<file path="config.mk">
export PLATFORM = ihp-sg13g2
export DESIGN_NAME = ps2_host_rx
export DESIGN_NICKNAME = d
export VERILOG_FILES = /design/src/rtl/ps2_pkg.sv /design/src/rtl/ps2_clk_filter.sv /design/src/rtl/ps2_host_rx.sv
export SDC_FILE = /design/constraint.sdc
export NUM_CORES = 1
export LEC_CHECK = 0
export BUFFER_PORTS_ARGS = -buffer_cell sg13g2_buf_2
export CAP_MARGIN = 0
export CELL_PAD_IN_SITES_DETAIL_PLACEMENT = 0
export CELL_PAD_IN_SITES_GLOBAL_PLACEMENT = 1
export CORE_ASPECT_RATIO = 0.8
export CORE_MARGIN = 30
export CORE_UTILIZATION = 50
export CTS_BUF_LIST = sg13g2_buf_4 sg13g2_buf_8
export DETAILED_ROUTE_END_ITERATION = 12
export PLACE_DENSITY_LB_ADDON = 0.05
export SYNTH_ARGS = -nofsm -noshare
export SYNTH_HDL_FRONTEND = slang
export SYNTH_SLANG_ARGS = --single-unit
export TNS_END_PERCENT = 100
</file>
<file path="constraint.sdc">
create_clock -name clk -period 1.7 [get_ports clk]
set_clock_uncertainty 0.05 [all_clocks]
set_input_delay 0.34 -clock clk [delete_from_list [all_inputs] [get_ports clk]]
set_output_delay 0.34 -clock clk [all_outputs]
set_load 0.05 [all_outputs]
</file>
<file path="src/rtl/ps2_pkg.sv">
// Shared PS/2 types, frame constants and parity helper, used by the host receiver and transmitter.
package ps2_pkg;

    typedef enum logic [1:0] {
        IDLE = 2'd0,
        DPS  = 2'd1,
        LOAD = 2'd2
    } ps2_rx_state_t;

    localparam int PS2_FRAME_BITS = 11;

    // Parity bit that makes data plus parity contain an odd number of ones.
    function automatic logic odd_parity(input logic [7:0] data);
        return ~(^data);
    endfunction

endpackage

</file>
<file path="src/rtl/ps2_clk_filter.sv">
// PS/2 clock conditioning: 2-flop synchroniser, FILTER_LEN-sample glitch filter
// and a one-cycle pulse on each falling edge of the filtered clock.
module ps2_clk_filter #(
    parameter int FILTER_LEN = 8
) (
    input  logic clk,
    input  logic reset,
    input  logic ps2c_i,
    output logic fall_o
);

    logic [1:0]            sync_q;
    logic [FILTER_LEN-1:0] filt_q, filt_d;
    logic                  fc_q, fc_d;

    always_ff @(posedge clk or posedge reset) begin
        if (reset) begin
            sync_q <= '0;
            filt_q <= '0;
            fc_q   <= 1'b0;
        end else begin
            sync_q <= {sync_q[0], ps2c_i};
            filt_q <= filt_d;
            fc_q   <= fc_d;
        end
    end

    // The filtered clock only moves once the whole window agrees.
    always_comb begin
        filt_d = {sync_q[1], filt_q[FILTER_LEN-1:1]};
        fc_d   = fc_q;
        if (&filt_q)
            fc_d = 1'b1;
        else if (~|filt_q)
            fc_d = 1'b0;
    end

    assign fall_o = fc_q & ~fc_d;

endmodule

</file>
<file path="src/rtl/ps2_host_rx.sv">
// PS/2 host receiver: start, 8 data bits LSB first, odd parity, stop.
// Optional watchdog abort of stalled frames is built when PS2RX_WATCHDOG_EN is defined.
module ps2_host_rx
    import ps2_pkg::*;
#(
    parameter int FILTER_LEN     = 8,
    parameter int TIMEOUT_CYCLES = 100000
) (
    input  logic       clk,
    input  logic       reset,
    input  logic       ps2c,
    input  logic       ps2d,
    input  logic       rx_en,
    output logic       rx_idle,
    output logic       rx_done_tick,
    output logic [7:0] dout,
    output logic       parity_err,
    output logic       frame_err,
    output logic       timeout_err
);

    localparam int         WD_W    = $clog2(TIMEOUT_CYCLES);
    localparam logic [3:0] N_START = 4'(PS2_FRAME_BITS - 2);

    typedef logic [WD_W-1:0] wd_cnt_t;

    ps2_rx_state_t state_q, state_d;
    logic [1:0]    dsync_q;
    logic          ps2d_s;
    logic          fall;
    logic [3:0]    n_q, n_d;
    logic [9:0]    b_q, b_d;
    logic [7:0]    dout_q, dout_d;
    logic          perr_q, perr_d;
    logic          ferr_q, ferr_d;
    logic          load_en;
    logic          wd_expire;

    ps2_clk_filter #(
        .FILTER_LEN(FILTER_LEN)
    ) u_clk_filter (
        .clk   (clk),
        .reset (reset),
        .ps2c_i(ps2c),
        .fall_o(fall)
    );

    assign ps2d_s  = dsync_q[1];
    assign load_en = (state_q == DPS) && fall && (n_q == 4'd0);

`ifdef PS2RX_WATCHDOG_EN
    wd_cnt_t wd_q, wd_d;

    // Runs only while waiting for edges inside a frame; every edge restarts it.
    assign wd_d      = (state_q == DPS && !fall) ? wd_q + wd_cnt_t'(1) : '0;
    assign wd_expire = (state_q == DPS) && !fall && (wd_q == wd_cnt_t'(TIMEOUT_CYCLES - 1));

    always_ff @(posedge clk or posedge reset) begin
        if (reset)
            wd_q <= '0;
        else
            wd_q <= wd_d;
    end
`else
    assign wd_expire = 1'b0;
`endif

    always_ff @(posedge clk or posedge reset) begin
        if (reset)
            state_q <= IDLE;
        else
            state_q <= state_d;
    end

    always_comb begin
        state_d = state_q;
        case (state_q)
            IDLE: if (fall && rx_en && !ps2d_s) state_d = DPS;
            DPS: begin
                if (load_en)
                    state_d = LOAD;
                else if (wd_expire)
                    state_d = IDLE;
            end
            LOAD:    state_d = IDLE;
            default: state_d = IDLE;
        endcase
    end

    always_comb begin
        rx_idle      = (state_q == IDLE);
        rx_done_tick = (state_q == LOAD);
        timeout_err  = wd_expire;
    end

    // Result registers load on the stop-bit edge so they are valid with the tick.
    always_comb begin
        n_d    = n_q;
        b_d    = b_q;
        dout_d = dout_q;
        perr_d = perr_q;
        ferr_d = ferr_q;
        if (state_q == IDLE && fall && rx_en && !ps2d_s)
            n_d = N_START;
        if (state_q == DPS && fall) begin
            b_d = {ps2d_s, b_q[9:1]};
            if (n_q != 4'd0)
                n_d = n_q - 4'd1;
        end
        if (load_en) begin
            dout_d = b_d[7:0];
            perr_d = (odd_parity(b_d[7:0]) != b_d[8]);
            ferr_d = ~b_d[9];
        end
    end

    always_ff @(posedge clk or posedge reset) begin
        if (reset) begin
            dsync_q <= 2'b11;
            n_q     <= '0;
            b_q     <= '0;
            dout_q  <= '0;
            perr_q  <= 1'b0;
            ferr_q  <= 1'b0;
        end else begin
            dsync_q <= {dsync_q[0], ps2d};
            n_q     <= n_d;
            b_q     <= b_d;
            dout_q  <= dout_d;
            perr_q  <= perr_d;
            ferr_q  <= ferr_d;
        end
    end

    assign dout       = dout_q;
    assign parity_err = perr_q;
    assign frame_err  = ferr_q;

endmodule

</file>
-- Yosys cells after proc, flatten, opt, wreduce, memory -nomap -nowiden
Cells that the tools add are included.
- bits in registers: 39
- input port bits: 5
- output and inout port bits: 13
- logic and storage cells: 44
- add/sub/neg operators: 1
- equal/unequal tests: 5
- muxes and demuxes: 9
- bitwise logic cells: 4
- reductions and logical operators: 15
- operator list (cell ; number):
    two-way mux 4 bit ; 3
    two-way mux 10 bit ; 1
    AND reduction 8 bit ; 1
    OR reduction 8 bit ; 1
    parity 8 bit ; 1
    logical AND 1 bit ; 7
    logical NOT 4 bit ; 1
    two-way mux 2 bit ; 2
    one-hot mux 2 bit (2 select lines) ; 1
    nonzero test 4 bit ; 1
    subtractor 4 x 1 -> 4 bit, second input constant ; 1
    NOT 1 bit ; 3
    == test 2 x 1 -> 1 bit, second input constant ; 1
    == test 2 bit, second input constant ; 1
    logical NOT 2 bit ; 1
    two-way mux 1 bit ; 2
    inequality test 2 x 1 -> 1 bit, second input constant ; 1
    inequality test 2 bit, second input constant ; 1
    AND reduction 2 bit ; 1
    bitwise AND 1 bit ; 1
    logical NOT 1 bit ; 1
    inequality test 1 bit ; 1

-- Logic depth before layout (Yosys ltp)
Gate-level depths: netlist of run 1.
- word-level depth: 11
- depth in mapped cells: 7
- gate-level depth less buffers: 6

-- Cells and area by module
Synthesis of run 1 repeated with hierarchy kept, for this count alone.
- cell total of the unflattened synthesis: 107
- area, all modules: 2708.9 µm²
- modules (own cells, without submodules) (module ; instances ; cells an instance ; area each (µm²) ; seq. area each (µm²)):
    ps2_host_rx ; 1 ; 86 ; 2072.0 ; 1322.7
    ps2_clk_filter ; 1 ; 21 ; 636.9 ; 538.9

-- Worst setup path after synthesis of run 1
No wires, ideal clock.
- kind: reg-to-reg
- start point: reg u_clk_filter.filt_q[6]
- end point: reg dout_q[0], in the netlist dout[0]
- setup time: 0.123 ns
- arrival time: 1.079 ns
- required time: 1.527 ns
- slack: 0.447 ns
- stages on the path, launching flop included: 7
- buffers on the path: 1
- period minus slack after synthesis: 1.253 ns
- path through: dfrbpq_1 nor4_2 and2_2 nand2_2 nor4_2 buf_8 mux2_1
- cells in the longest elaborated chain, start to end: 7
- elaborated cells on any way between the ends: 9
- those cells by class: mux (3); bitwise (2); reduce/logical (4)
- ends and longest elaborated chain (item ; line ; RTL):
    from (decl) ; ps2_clk_filter.sv:13 ; logic [FILTER_LEN-1:0] filt_q, filt_d;
    from (signal assigned) ; ps2_clk_filter.sv:23 ; filt_q <= filt_d;
    OR reduction 8 bit ; ps2_clk_filter.sv:34 ; else if (~|filt_q)
    two-way mux 1 bit ; ps2_clk_filter.sv:34 ;
    two-way mux 1 bit * ; ps2_clk_filter.sv:32 ; if (&filt_q)
    NOT 1 bit * ; ps2_clk_filter.sv:38 ; assign fall_o = fc_q & ~fc_d;
    bitwise AND 1 bit * ; ps2_clk_filter.sv:38 ;
    logical AND 1 bit * ; ps2_host_rx.sv:49, ps2_host_rx.sv:105 ;
    two-way mux 10 bit or logical AND 1 bit (tied branches) ; ps2_host_rx.sv:105, ps2_host_rx.sv:49 ;
    to (signal assigned) ; ps2_host_rx.sv:129 ; dout_q <= dout_d;
    to (decl) ; ps2_host_rx.sv:33 ; logic [7:0] dout_q, dout_d;
Mark *: on every way between the ends. The rest lies on a longest branch, timed or not.
A chain may end at the register's enable or synchronous reset.

-- Worst setup path in the final report of run 1
- start point: reg u_clk_filter.filt_q[7]
- end point: reg n_q[1]
- cells in the longest elaborated chain, start to end: 11
- elaborated cells on any way between the ends: 13
- those cells by class: mux (5); bitwise (2); reduce/logical (6)
- ends and longest elaborated chain (item ; line ; RTL):
    OR reduction 8 bit ; ps2_clk_filter.sv:34 ;
    two-way mux 1 bit ; ps2_clk_filter.sv:34 ;
    two-way mux 1 bit * ; ps2_clk_filter.sv:32 ;
    NOT 1 bit * ; ps2_clk_filter.sv:38 ;
    bitwise AND 1 bit * ; ps2_clk_filter.sv:38 ;
    logical AND 1 bit (3 in series) ; ps2_host_rx.sv:103 ; if (state_q == IDLE && fall && rx_en && !ps2d_s)
    two-way mux 4 bit ; ps2_host_rx.sv:103 ;
    two-way mux 4 bit ; ps2_host_rx.sv:107 ; if (n_q != 4'd0)
    two-way mux 4 bit * ; ps2_host_rx.sv:105 ; if (state_q == DPS && fall) begin
    via n_d[1] ; ps2_host_rx.sv:31 ; logic [3:0] n_q, n_d;
    to (signal assigned) ; ps2_host_rx.sv:127 ; n_q <= n_d;
    to (decl) ; ps2_host_rx.sv:31 ;
Mark *: on every way through the listed nets, which the timed path passes. The rest lies on a longest branch.

==> results_dict.tcl, run 1 <==
set metrics [dict create \
    outcome "finished, final reports clean" \
    ys_types 26 \
    syn_inst 116 \
    fp.dieW_um 144.9 \
    path_buf_inv 2 \
    hold-worst-slack_ns 0.1448 \
    yosysMostFrequentCell "dfrbpq_1" \
    clkLatencyLatePin_ns 0.22 \
    p_per_area_nw_per_um2 515.8 \
    gr-total-overflow 0 \
    yosys-top-cells-count "dfrbpq_1 (39), mux2_1 (16), xnor2_1 (9), nor2_1 (8)" \
    routed_via_density 6.094 \
    crit_top_cell "buf_1" \
    nets 155 \
    worstPathArrival_ns 1.50 \
    yosysSeqAreaShare_pct 66.27 \
    drt_iter0_drc 23 \
    hp-start "u_clk_filter.sync_q[1]$_DFF_PP0_" \
    fin_crit_sh_pct 84.77 \
    worstPathRequired_ns 1.76 \
    wl_metal2_mm 1.948 \
    antenna_found_initial 0 \
    synthesis.area_um2 2883 \
    slew-limit-headroom_pct 86.09 \
    crit_type "reg -> reg" \
    report.final.slew_viol_count 0 \
    synth_area_leader_cell "dfrbpq_1" \
    globalplace.congestion 0.4981 \
    routed_wl_mm 4.012 \
    worstMarginPinSlew_ns 0.3488 \
    cts_hold_buf 0 \
    clock_sinks 39 \
    cts_buffers 9 \
    fill_cells 273 \
    die_height_um 127.9 \
    synth_mux_area_share_pct 12.15 \
    wl_per_cell_um 26.93 \
    ir_worst_vdd_uv 2925 \
    stdcell_area_um2 3199 \
    syn_nets 121 \
    cts_max_path_buffers 2 \
    ys_dominant_reg_cell "dfrbpq_1" \
    yosys.area_share.xor_xnor_pct 4.531 \
    synth_comb_area_leader "multiplexers" \
    cts_htree_levels 3 \
    track_usage_pct 3.346 \
    ios 18 \
    synth-compound-area-share_pct 3.398 \
    root_buffer "buf_4" \
    slowest_delay_ns 0.35 \
    synth-simple-area-share_pct 11.14 \
    wl_metal3_mm 2.061 \
    rsz0062_at_grt "no" \
    synthTopCellsByArea "dfrbpq_1 (66%), mux2_1 (10%), xnor2_1 (4.5%)" \
    grt_pass1_wl_mm 6.501 \
    setup_viol 0 \
    start_util_pct 53.11 \
    rows 17 \
    r2r-start "u_clk_filter.filt_q[7]$_DFF_PP0_" \
    path_delay_family "simple AND/OR/NAND/NOR gates" \
    coreArea_um2 5429 \
    syn_avg_cell_area_um2 24.85 \
    power_mw 1.650 \
    max_freq_mhz 693.9 \
    cts_tree "done" \
    post-cts-setup-buffer-count 0 \
    maxCapViolations 0 \
    placed_area_um2 3063 \
    antennaDiodeCount 0 \
    hold_class "reg -> reg" \
    port_buffers 16 \
    drv_fanout 0 \
    firstDrtPassIters 4 \
    grt_pass1_vias 1034 \
    synth_seq_cells 39 \
    drcViolationCount 0 \
    dieArea_um2 18540 \
    multi_input_area_um2 899.9 \
    cp_max_fo 8 \
    period_needed_ns 1.441 \
    hold_violations 0 \
    critPathLaunch "u_clk_filter.filt_q[7]$_DFF_PP0_" \
    crit_path_end_kind "flip-flop" \
    path_clk_slew_ns 0.04 \
    cp-start-kind "flip-flop" \
    via_count 908 \
    seq_area_um2 1911 \
    tap_cells 0 \
    grt_max_degree 9 \
    drive_gt1_share_pct 25.50 \
    ant_nets 0 \
    final_util_pct 58.92 \
    fin_setup_tns_ns 0 \
    hpwlAfterDp_mm 3.026 \
    cts_repair_resize_count 0 \
    cp_slowest_cell "nand4_1" \
    synth_top_area_share_pct 66.27 \
    area_growth_pct 10.95 \
    route.metal4.wl_um 3 \
    synth_warnings 1 \
    power_leakage_nw 157.4 \
    crit_chain "nor4_2 -> nand4_1 -> buf_1 -> buf_1 -> or2_1 -> nand3_1 -> o21ai_1" \
]
-- routing by layer --
metal	share of wire [%]	track usage (%)	up-vias
Metal1	-	-	493
Metal5	0	0	-
Metal4	0.075	0	0
Metal3	51	6.078	2
Metal2	49	7.465	413
-- metrics by stage --
step / setup WS (ns) / std cells
2_1_floorplan: 0.4235 / 116
5_1_grt: 0.08640 / 149
4_1_cts: 0.2472 / 149
3_5_place_dp: 0.2572 / 139
3_3_place_gp: 0.3151 / 139
6_report: 0.2589 / 149
-- logic make-up after synthesis --
| group | count (synthesis) |
|---|---|
| AO/OA/AOI/OAI | 10 |
| XOR/XNOR | 9 |
| AND/OR/NAND/NOR | 31 |
| flip-flops | 39 |
| buffers and inverters | 7 |
| multiplexers | 19 |
| other | 1 |
-- where the power goes --
| part | total, mW | internal, mW | switching (mW) |
|---|---|---|---|
| Combinational | 0.0241 | 0.00765 | 0.0164 |
| Clock | 0.387 | 0.195 | 0.191 |
| Sequential | 1.24 | 1.23 | 0.00833 |
-- sequential cells by signal, indices dropped and copies added, names as in the netlist --
name,flops
b_q,10
dout,8
u_clk_filter.filt_q,8
n_q,4
dsync_q,2
state_q,2
u_clk_filter.sync_q,2
frame_err,1
parity_err,1
u_clk_filter.fc_q,1
-- final timing paths --
check | slack, ns | endpoint | cells after the start
setup / recovery | 0.26 | n_q[1]$_DFF_PP0_ | 7
hold / removal | 0.14 | u_clk_filter.filt_q[7]$_DFF_PP0_ | 0
setup reg to reg | 0.26 | n_q[1]$_DFF_PP0_ | 7
hold reg to reg | 0.14 | u_clk_filter.filt_q[7]$_DFF_PP0_ | 0
max in group asynchronous | 0.83 | b_q[7]$_DFF_PP0_ | 4
min in group asynchronous | 0.39 | u_clk_filter.filt_q[6]$_DFF_PP0_ | 2
-- worst reg2reg max path, delay by kind of cell, from the launching register on --
family / cells / stage delay, ns
AO/OA/AOI/OAI: 1 / 0.04
buffers and inverters: 2 / 0.37
AND/OR/NAND/NOR: 4 / 0.67
flip-flops: 1 / 0.20
-- layout make-up --
| type | instances | share of cell area [%] |
|---|---|---|
| clock buffer | 9 | 4.084 |
| clock inverter | 1 | 0.1702 |
| inverter | 3 | 0.5105 |
| multi-input combinational | 69 | 28.13 |
| sequential | 39 | 59.73 |
| tie | 1 | 0.2269 |
| timing repair buffer | 27 | 7.147 |
-- placed cells by master (no fill, tap or decap), drive strengths merged, types with 4 or more instances in the layout --
cell type and count:
dfrbpq 39, buf 36, mux2 19, xnor2 9
nor2 8, or2 5, inv 4, o21ai 4
a21oi 4
Note: power is estimated with default switching activity, not from simulation.
==> run 2, diff against run 1 <==
--- a/config.mk
+++ b/config.mk
@@ -5,13 +5,14 @@
 export SDC_FILE = /design/constraint.sdc
 export NUM_CORES = 1
 export LEC_CHECK = 0
+export ABC_AREA = 1
 export BUFFER_PORTS_ARGS = -buffer_cell sg13g2_buf_2
 export CAP_MARGIN = 0
 export CELL_PAD_IN_SITES_DETAIL_PLACEMENT = 0
 export CELL_PAD_IN_SITES_GLOBAL_PLACEMENT = 1
 export CORE_ASPECT_RATIO = 0.8
 export CORE_MARGIN = 30
-export CORE_UTILIZATION = 50
+export CORE_UTILIZATION = 43
 export CTS_BUF_LIST = sg13g2_buf_4 sg13g2_buf_8
 export DETAILED_ROUTE_END_ITERATION = 12
 export PLACE_DENSITY_LB_ADDON = 0.05
==> constraint.sdc (replaced) <==
create_clock -name clk -period 1.2 [get_ports clk]
set_clock_uncertainty 0.05 [all_clocks]
set_input_delay 0.24 -clock clk [delete_from_list [all_inputs] [get_ports clk]]
set_output_delay 0.24 -clock clk [all_outputs]
set_load 0.05 [all_outputs]
==> results_dict.tcl, run 2 <==
set metrics [dict create \
    drive_gt1_share_pct 21.69 \
    fin_crit_sh_pct 122.7 \
    slew-limit-headroom_pct 91.10 \
    maxCapViolations 0 \
    final_common_cell "buf_1" \
    drcViolationCount 0 \
    area_growth_pct 21.57 \
    final_cell_mix "buf_1 (43), dfrbpq_1 (35), nand2_1 (34), inv_1 (23), buf_2 (20)" \
    drv_fanout 0 \
    port_buffers 16 \
    grt_max_degree 9 \
    final_util_pct 55.40 \
    routed_wl_mm 5.051 \
    drt_iter0_drc 66 \
    tap_cells 0 \
    path_clk_slew_ns 0.04 \
    period_needed_ns 1.473 \
    dp.cells 230 \
    syn_inst 175 \
    reg2reg_depth 13 \
    worst_slack_ns -0.2728 \
    nets 255 \
    p_per_area_nw_per_um2 633.9 \
    top_register "b_q" \
    antenna_found_initial 0 \
    cp-start-kind "flip-flop" \
    ios 18 \
    crit_path_end_kind "flip-flop" \
    ir_worst_vdd_uv 4356 \
    dieArea_um2 20980 \
    firstDrtPassIters 4 \
    ys_types 25 \
    worstPathArrival_ns 1.54 \
    cts_hold_buf 0 \
    cts_max_path_buffers 2 \
    synthTopCellsByArea "dfrbpq_1 (62%), nand2_1 (8.3%), inv_1 (4.2%)" \
    rows 19 \
    r2r-start "u_clk_filter.filt_q[7]$_DFF_PP0_" \
    cts_buffers 9 \
    synth_top_area_share_pct 62.05 \
    cp_max_fo 6 \
    fp.dieW_um 154.6 \
    crit_type "reg -> reg" \
    globalplace.congestion 0.4935 \
    clock_sinks 39 \
    setup_viol 11 \
    synth_warnings 1 \
    syn_avg_cell_area_um2 17.59 \
    outcome "finished, violations left" \
    violations "negative setup slack" \
    holdPathStages 1 \
    hpwlAfterDp_mm 3.858 \
    power_leakage_nw 207.5 \
    final_cell_count_no_fill 249 \
    ys_dominant_reg_cell "dfrbpq_1" \
    grt_pass1_vias 1402 \
    rsz0062_at_grt "yes" \
    antennaDiodeCount 0 \
    hold_class "in -> reg" \
    cts_tree "done" \
    critPathLaunch "u_clk_filter.filt_q[7]$_DFF_PP0_" \
    cts_htree_levels 3 \
    fill_cells 380 \
    synthesis.area_um2 3079 \
    largest_reg_flops 10 \
    gr-total-overflow 0 \
    synth_area_leader_cell "dfrbpq_1" \
    placed_area_um2 3495 \
    grt_pass1_wl_mm 7.999 \
    yosys-top-cells-count "dfrbpq_1 (39), nand2_1 (35), inv_1 (24), nor2_1 (14)" \
    report.final.slew_viol_count 0 \
    hp-start "ps2c" \
    routed_via_density 5.390 \
    yosysMostFrequentCell "dfrbpq_1" \
    yosysSeqAreaShare_pct 62.05 \
    worstPathRequired_ns 1.27 \
    track_usage_pct 3.569 \
    clkLatencyLatePin_ns 0.23 \
    die_height_um 135.7 \
    worstMarginPinSlew_ns 0.2232 \
    synth_seq_cells 39 \
    start_util_pct 45.57 \
    via_count 1342 \
    max_freq_mhz 679.0 \
    hold_violations 0 \
    coreArea_um2 6757 \
    stdcell_area_um2 3743 \
    syn_nets 180 \
    wl_per_cell_um 20.29 \
    ant_nets 0 \
    root_buffer "buf_4" \
]
run 2: area by class of cell:
class,instances,area [um2],area share [%]
inverter,24,134.3,3.587
clock inverter,1,5.443,0.1454
tie,1,7.258,0.1939
multi-input combinational,106,948.9,25.35
clock buffer,9,130.6,3.490
timing repair buffer,69,598.8,16.00
sequential,39,1918,51.24
run 2: worst max-delay path, stage by stage, from the launching register on:
cell and delay (ns):
dfrbpq_2 0.19, nor2_2 0.06, nand2_2 0.06, nor2_2 0.07
nand3_1 0.13, buf_4 0.13, buf_1 0.07, o21ai_1 0.13
xnor2_1 0.12, xnor2_1 0.12, nand3_1 0.10, nand2_1 0.05
nand2_1 0.05, nand2_1 0.03
run 2: layer usage:
| metal | routed length [um] | part of all wire, % | global-route usage [%] |
|---|---|---|---|
| Metal4 | 87 | 1.7 | 0 |
| Metal2 | 2775 | 55 | 8.664 |
| Metal5 | 0 | 0 | 0 |
| Metal3 | 2188 | 43 | 5.943 |
run 2: cell families (layout without fill, tap and decap cells):
logic type / after synthesis / after routing / synth area share, %
other: 1 / 1 / 0.2357
DFF: 39 / 39 / 62.05
AOI/OAI and AO/OA: 24 / 24 / 7.423
xor gates and xnor gates: 3 / 3 / 1.414
and+or+nand+nor: 78 / 78 / 21.04
muxes: 1 / 1 / 0.5893
buffers and inverters: 29 / 103 / 7.248
run 2: timing repair:
item,in CTS,in global routing
hold endpoints to repair,0,0
setup buffers,13,10
resized for setup,3,12
endpoints found under the setup margin,9,18
pin swaps,7,10
run 2: where the power goes:
group	total, mW	internal [mW]	switching [mW]
clock network	0.558	0.277	0.281
registers	1.76	1.75	0.00871
logic	0.0522	0.0201	0.0321
run 2: per-stage QoR:
step | setup slack, ns | power [mW] | hold slack, ns | TNS [ns]
2_1_floorplan | -0.1846 | 1.802 | 0.1336 | -0.1846
3_5_place_dp | -0.2654 | 1.830 | 0.1379 | -0.4309
6_report | -0.2728 | 2.373 | 0.04576 | -0.4120
3_3_place_gp | -0.2244 | 1.827 | 0.1351 | -0.2244
5_1_grt | -0.4324 | 2.435 | 0.01806 | -2.012
4_1_cts | -0.2657 | 2.386 | 0.02946 | -0.6398
run 2: worst paths after layout:
check | to | slack [ns]
worst max-delay path | parity_err$_DFFE_PP0P_ | -0.27
worst max register to register | parity_err$_DFFE_PP0P_ | -0.27
max in group asynchronous | frame_err$_DFFE_PP0P_ | 0.51
min in group asynchronous | dout[1]$_DFFE_PP0P_ | 0.21
worst min register to register | u_clk_filter.sync_q[1]$_DFF_PP0_ | 0.15
worst min-delay path | u_clk_filter.sync_q[0]$_DFF_PP0_ | 0.05
==> run 3, diff against run 2 <==
--- a/config.mk
+++ b/config.mk
@@ -12,7 +12,7 @@
 export CELL_PAD_IN_SITES_GLOBAL_PLACEMENT = 1
 export CORE_ASPECT_RATIO = 0.8
 export CORE_MARGIN = 30
-export CORE_UTILIZATION = 43
+export CORE_UTILIZATION = 30
 export CTS_BUF_LIST = sg13g2_buf_4 sg13g2_buf_8
 export DETAILED_ROUTE_END_ITERATION = 12
 export PLACE_DENSITY_LB_ADDON = 0.05
==> results_dict.tcl, run 3 (synthesized netlist as in run 2, its figures left out) <==
set metrics [dict create \
    outcome "finished, violations left" \
    violations "negative setup slack" \
    hpwlAfterDp_mm 4.243 \
    dieArea_um2 26100 \
    cts_tree "done" \
    p_per_area_nw_per_um2 622.6 \
    wl_per_cell_um 22.17 \
    grt_pass1_vias 1467 \
    worstPathArrival_ns 1.49 \
    cp_slowest_cell "dfrbpq_1" \
    fin_crit_sh_pct 119.3 \
    clock_sinks 39 \
    fin_setup_tns_ns -0.7861 \
    report.final.slew_viol_count 0 \
    routed_via_density 5.240 \
    start_util_pct 31.40 \
    port_buffers 16 \
    coreArea_um2 9807 \
    largest_reg_flops 10 \
    period_needed_ns 1.432 \
    maxCapViolations 0 \
    cts_max_path_buffers 2 \
    tap_cells 0 \
    crit_chain "nor2_2 -> nand2_2 -> nor2_2 -> nand3_1 -> buf_4 -> buf_8 -> o21ai_1 -> xor2_1 -> nand2b_2 -> nand3_1 -> nand2_1 -> nand2_1 -> nand2_1" \
    hold_class "in -> reg" \
    nets 256 \
    cp_max_fo 7 \
    cts_hold_buf 0 \
    max_freq_mhz 698.5 \
    drv_fanout 0 \
    grt_max_degree 9 \
    track_usage_pct 3.122 \
    crit_type "reg -> reg" \
    die_height_um 150.6 \
    hold_violations 0 \
    grt_pass1_wl_mm 8.892 \
    cts_buffers 9 \
    hold-worst-slack_ns 0.05059 \
    routed_wl_mm 5.543 \
    slowest_delay_ns 0.18 \
    clkLatencyLatePin_ns 0.23 \
    final_cell_mix "buf_1 (40), dfrbpq_1 (33), nand2_1 (30), inv_1 (24), buf_2 (22)" \
    slew-limit-headroom_pct 90.82 \
    pre_cts_ws_ns -0.2489 \
    fill_cells 636 \
    cp-start-kind "flip-flop" \
    worstPathRequired_ns 1.26 \
    firstDrtPassIters 4 \
    path_clk_slew_ns 0.04 \
    ant_nets 0 \
    crit_path_end_kind "flip-flop" \
    cts_htree_levels 3 \
    ir_worst_vdd_uv 5077 \
    setup_viol 13 \
    area_growth_pct 24.69 \
    ios 18 \
    drt_iter0_drc 55 \
    worst_slack_ns -0.2317 \
    globalplace.congestion 0.4977 \
    power_leakage_nw 389.1 \
    drive_gt1_share_pct 25.60 \
    via_count 1310 \
    drcViolationCount 0 \
    rsz0062_at_grt "yes" \
    power_mw 2.390 \
    seq_area_um2 1921 \
    antennaDiodeCount 0 \
    final_common_cell "buf_1" \
    worstMarginPinSlew_ns 0.2302 \
    gr-total-overflow 0 \
    root_buffer "buf_4" \
    antenna_found_initial 0 \
    top_register "b_q" \
    multi_input_area_um2 968.9 \
    crit_top_cell "nand2_1" \
    rows 23 \
    fp.dieW_um 173.3 \
]
==> run 3: routing by layer <==
metal / wire length, um / up-vias / share of wire, % / track usage [%]
Metal4: 36 / 0 / 0.65 / 0
Metal2: 2809 / 565 / 51 / 7.000
Metal3: 2697 / 10 / 49 / 5.648
Metal5: 0 / - / 0 / 0
Metal1: - / 735 / - / -
==> run 3: final timing paths <==
kind	endpoint	start	slack (ns)	depth (start not counted)
setup / recovery	parity_err$_DFFE_PP0P_	u_clk_filter.filt_q[6]$_DFF_PP0_	-0.23	13
hold / removal	u_clk_filter.sync_q[0]$_DFF_PP0_	ps2c	0.05	1
setup reg to reg	parity_err$_DFFE_PP0P_	u_clk_filter.filt_q[6]$_DFF_PP0_	-0.23	13
hold reg to reg	u_clk_filter.sync_q[1]$_DFF_PP0_	u_clk_filter.sync_q[0]$_DFF_PP0_	0.15	0
max in group asynchronous	b_q[8]$_DFF_PP0_	reset	0.54	3
min in group asynchronous	dout[0]$_DFFE_PP0P_	reset	0.26	2
==> run 3: repair_timing <==
| item | CTS | global route |
|---|---|---|
| setup buffers | 8 | 4 |
| endpoints found under the setup margin | 14 | 17 |
| resized for setup | 12 | 11 |
| pin swaps | 9 | 12 |
==> run 3: final cells by class <==
cell class	instances	share of cell area [%]
tie cells	1	0.1890
clock inverters	1	0.1418
inverters	24	3.450
clock buffers	9	3.403
repair buffers	70	17.53
multi-input cells	106	25.24
flip-flops and latches	39	50.05
==> run 3: stage by stage <==
stage | area, um2 | std cells | util, %
2_1_floorplan | 3079 | 175 | -
3_3_place_gp | 3585 | 234 | 36.56
3_5_place_dp | 3585 | 234 | 36.56
4_1_cts | 3814 | 251 | 38.89
5_1_grt | 3839 | 250 | 39.15
6_report | 3839 | 250 | 39.15
==> run 3: worst max-delay path: cells and delay by family (launching register included) <==
| family | cells | cell delay [ns] |
|---|---|---|
| and+or+nand+nor | 9 | 0.61 |
| buffers and inverters | 2 | 0.19 |
| DFF | 1 | 0.18 |
| xor gates and xnor gates | 1 | 0.16 |
| AOI/OAI and AO/OA | 1 | 0.13 |
==> run 3: report_power, final <==
group / switching, mW / total [mW] / internal, mW
sequential: 0.00826 / 1.76 / 1.76
clock: 0.293 / 0.571 / 0.277
combinational: 0.0332 / 0.0558 / 0.0225
total: 0.334 / 2.39 / 2.06
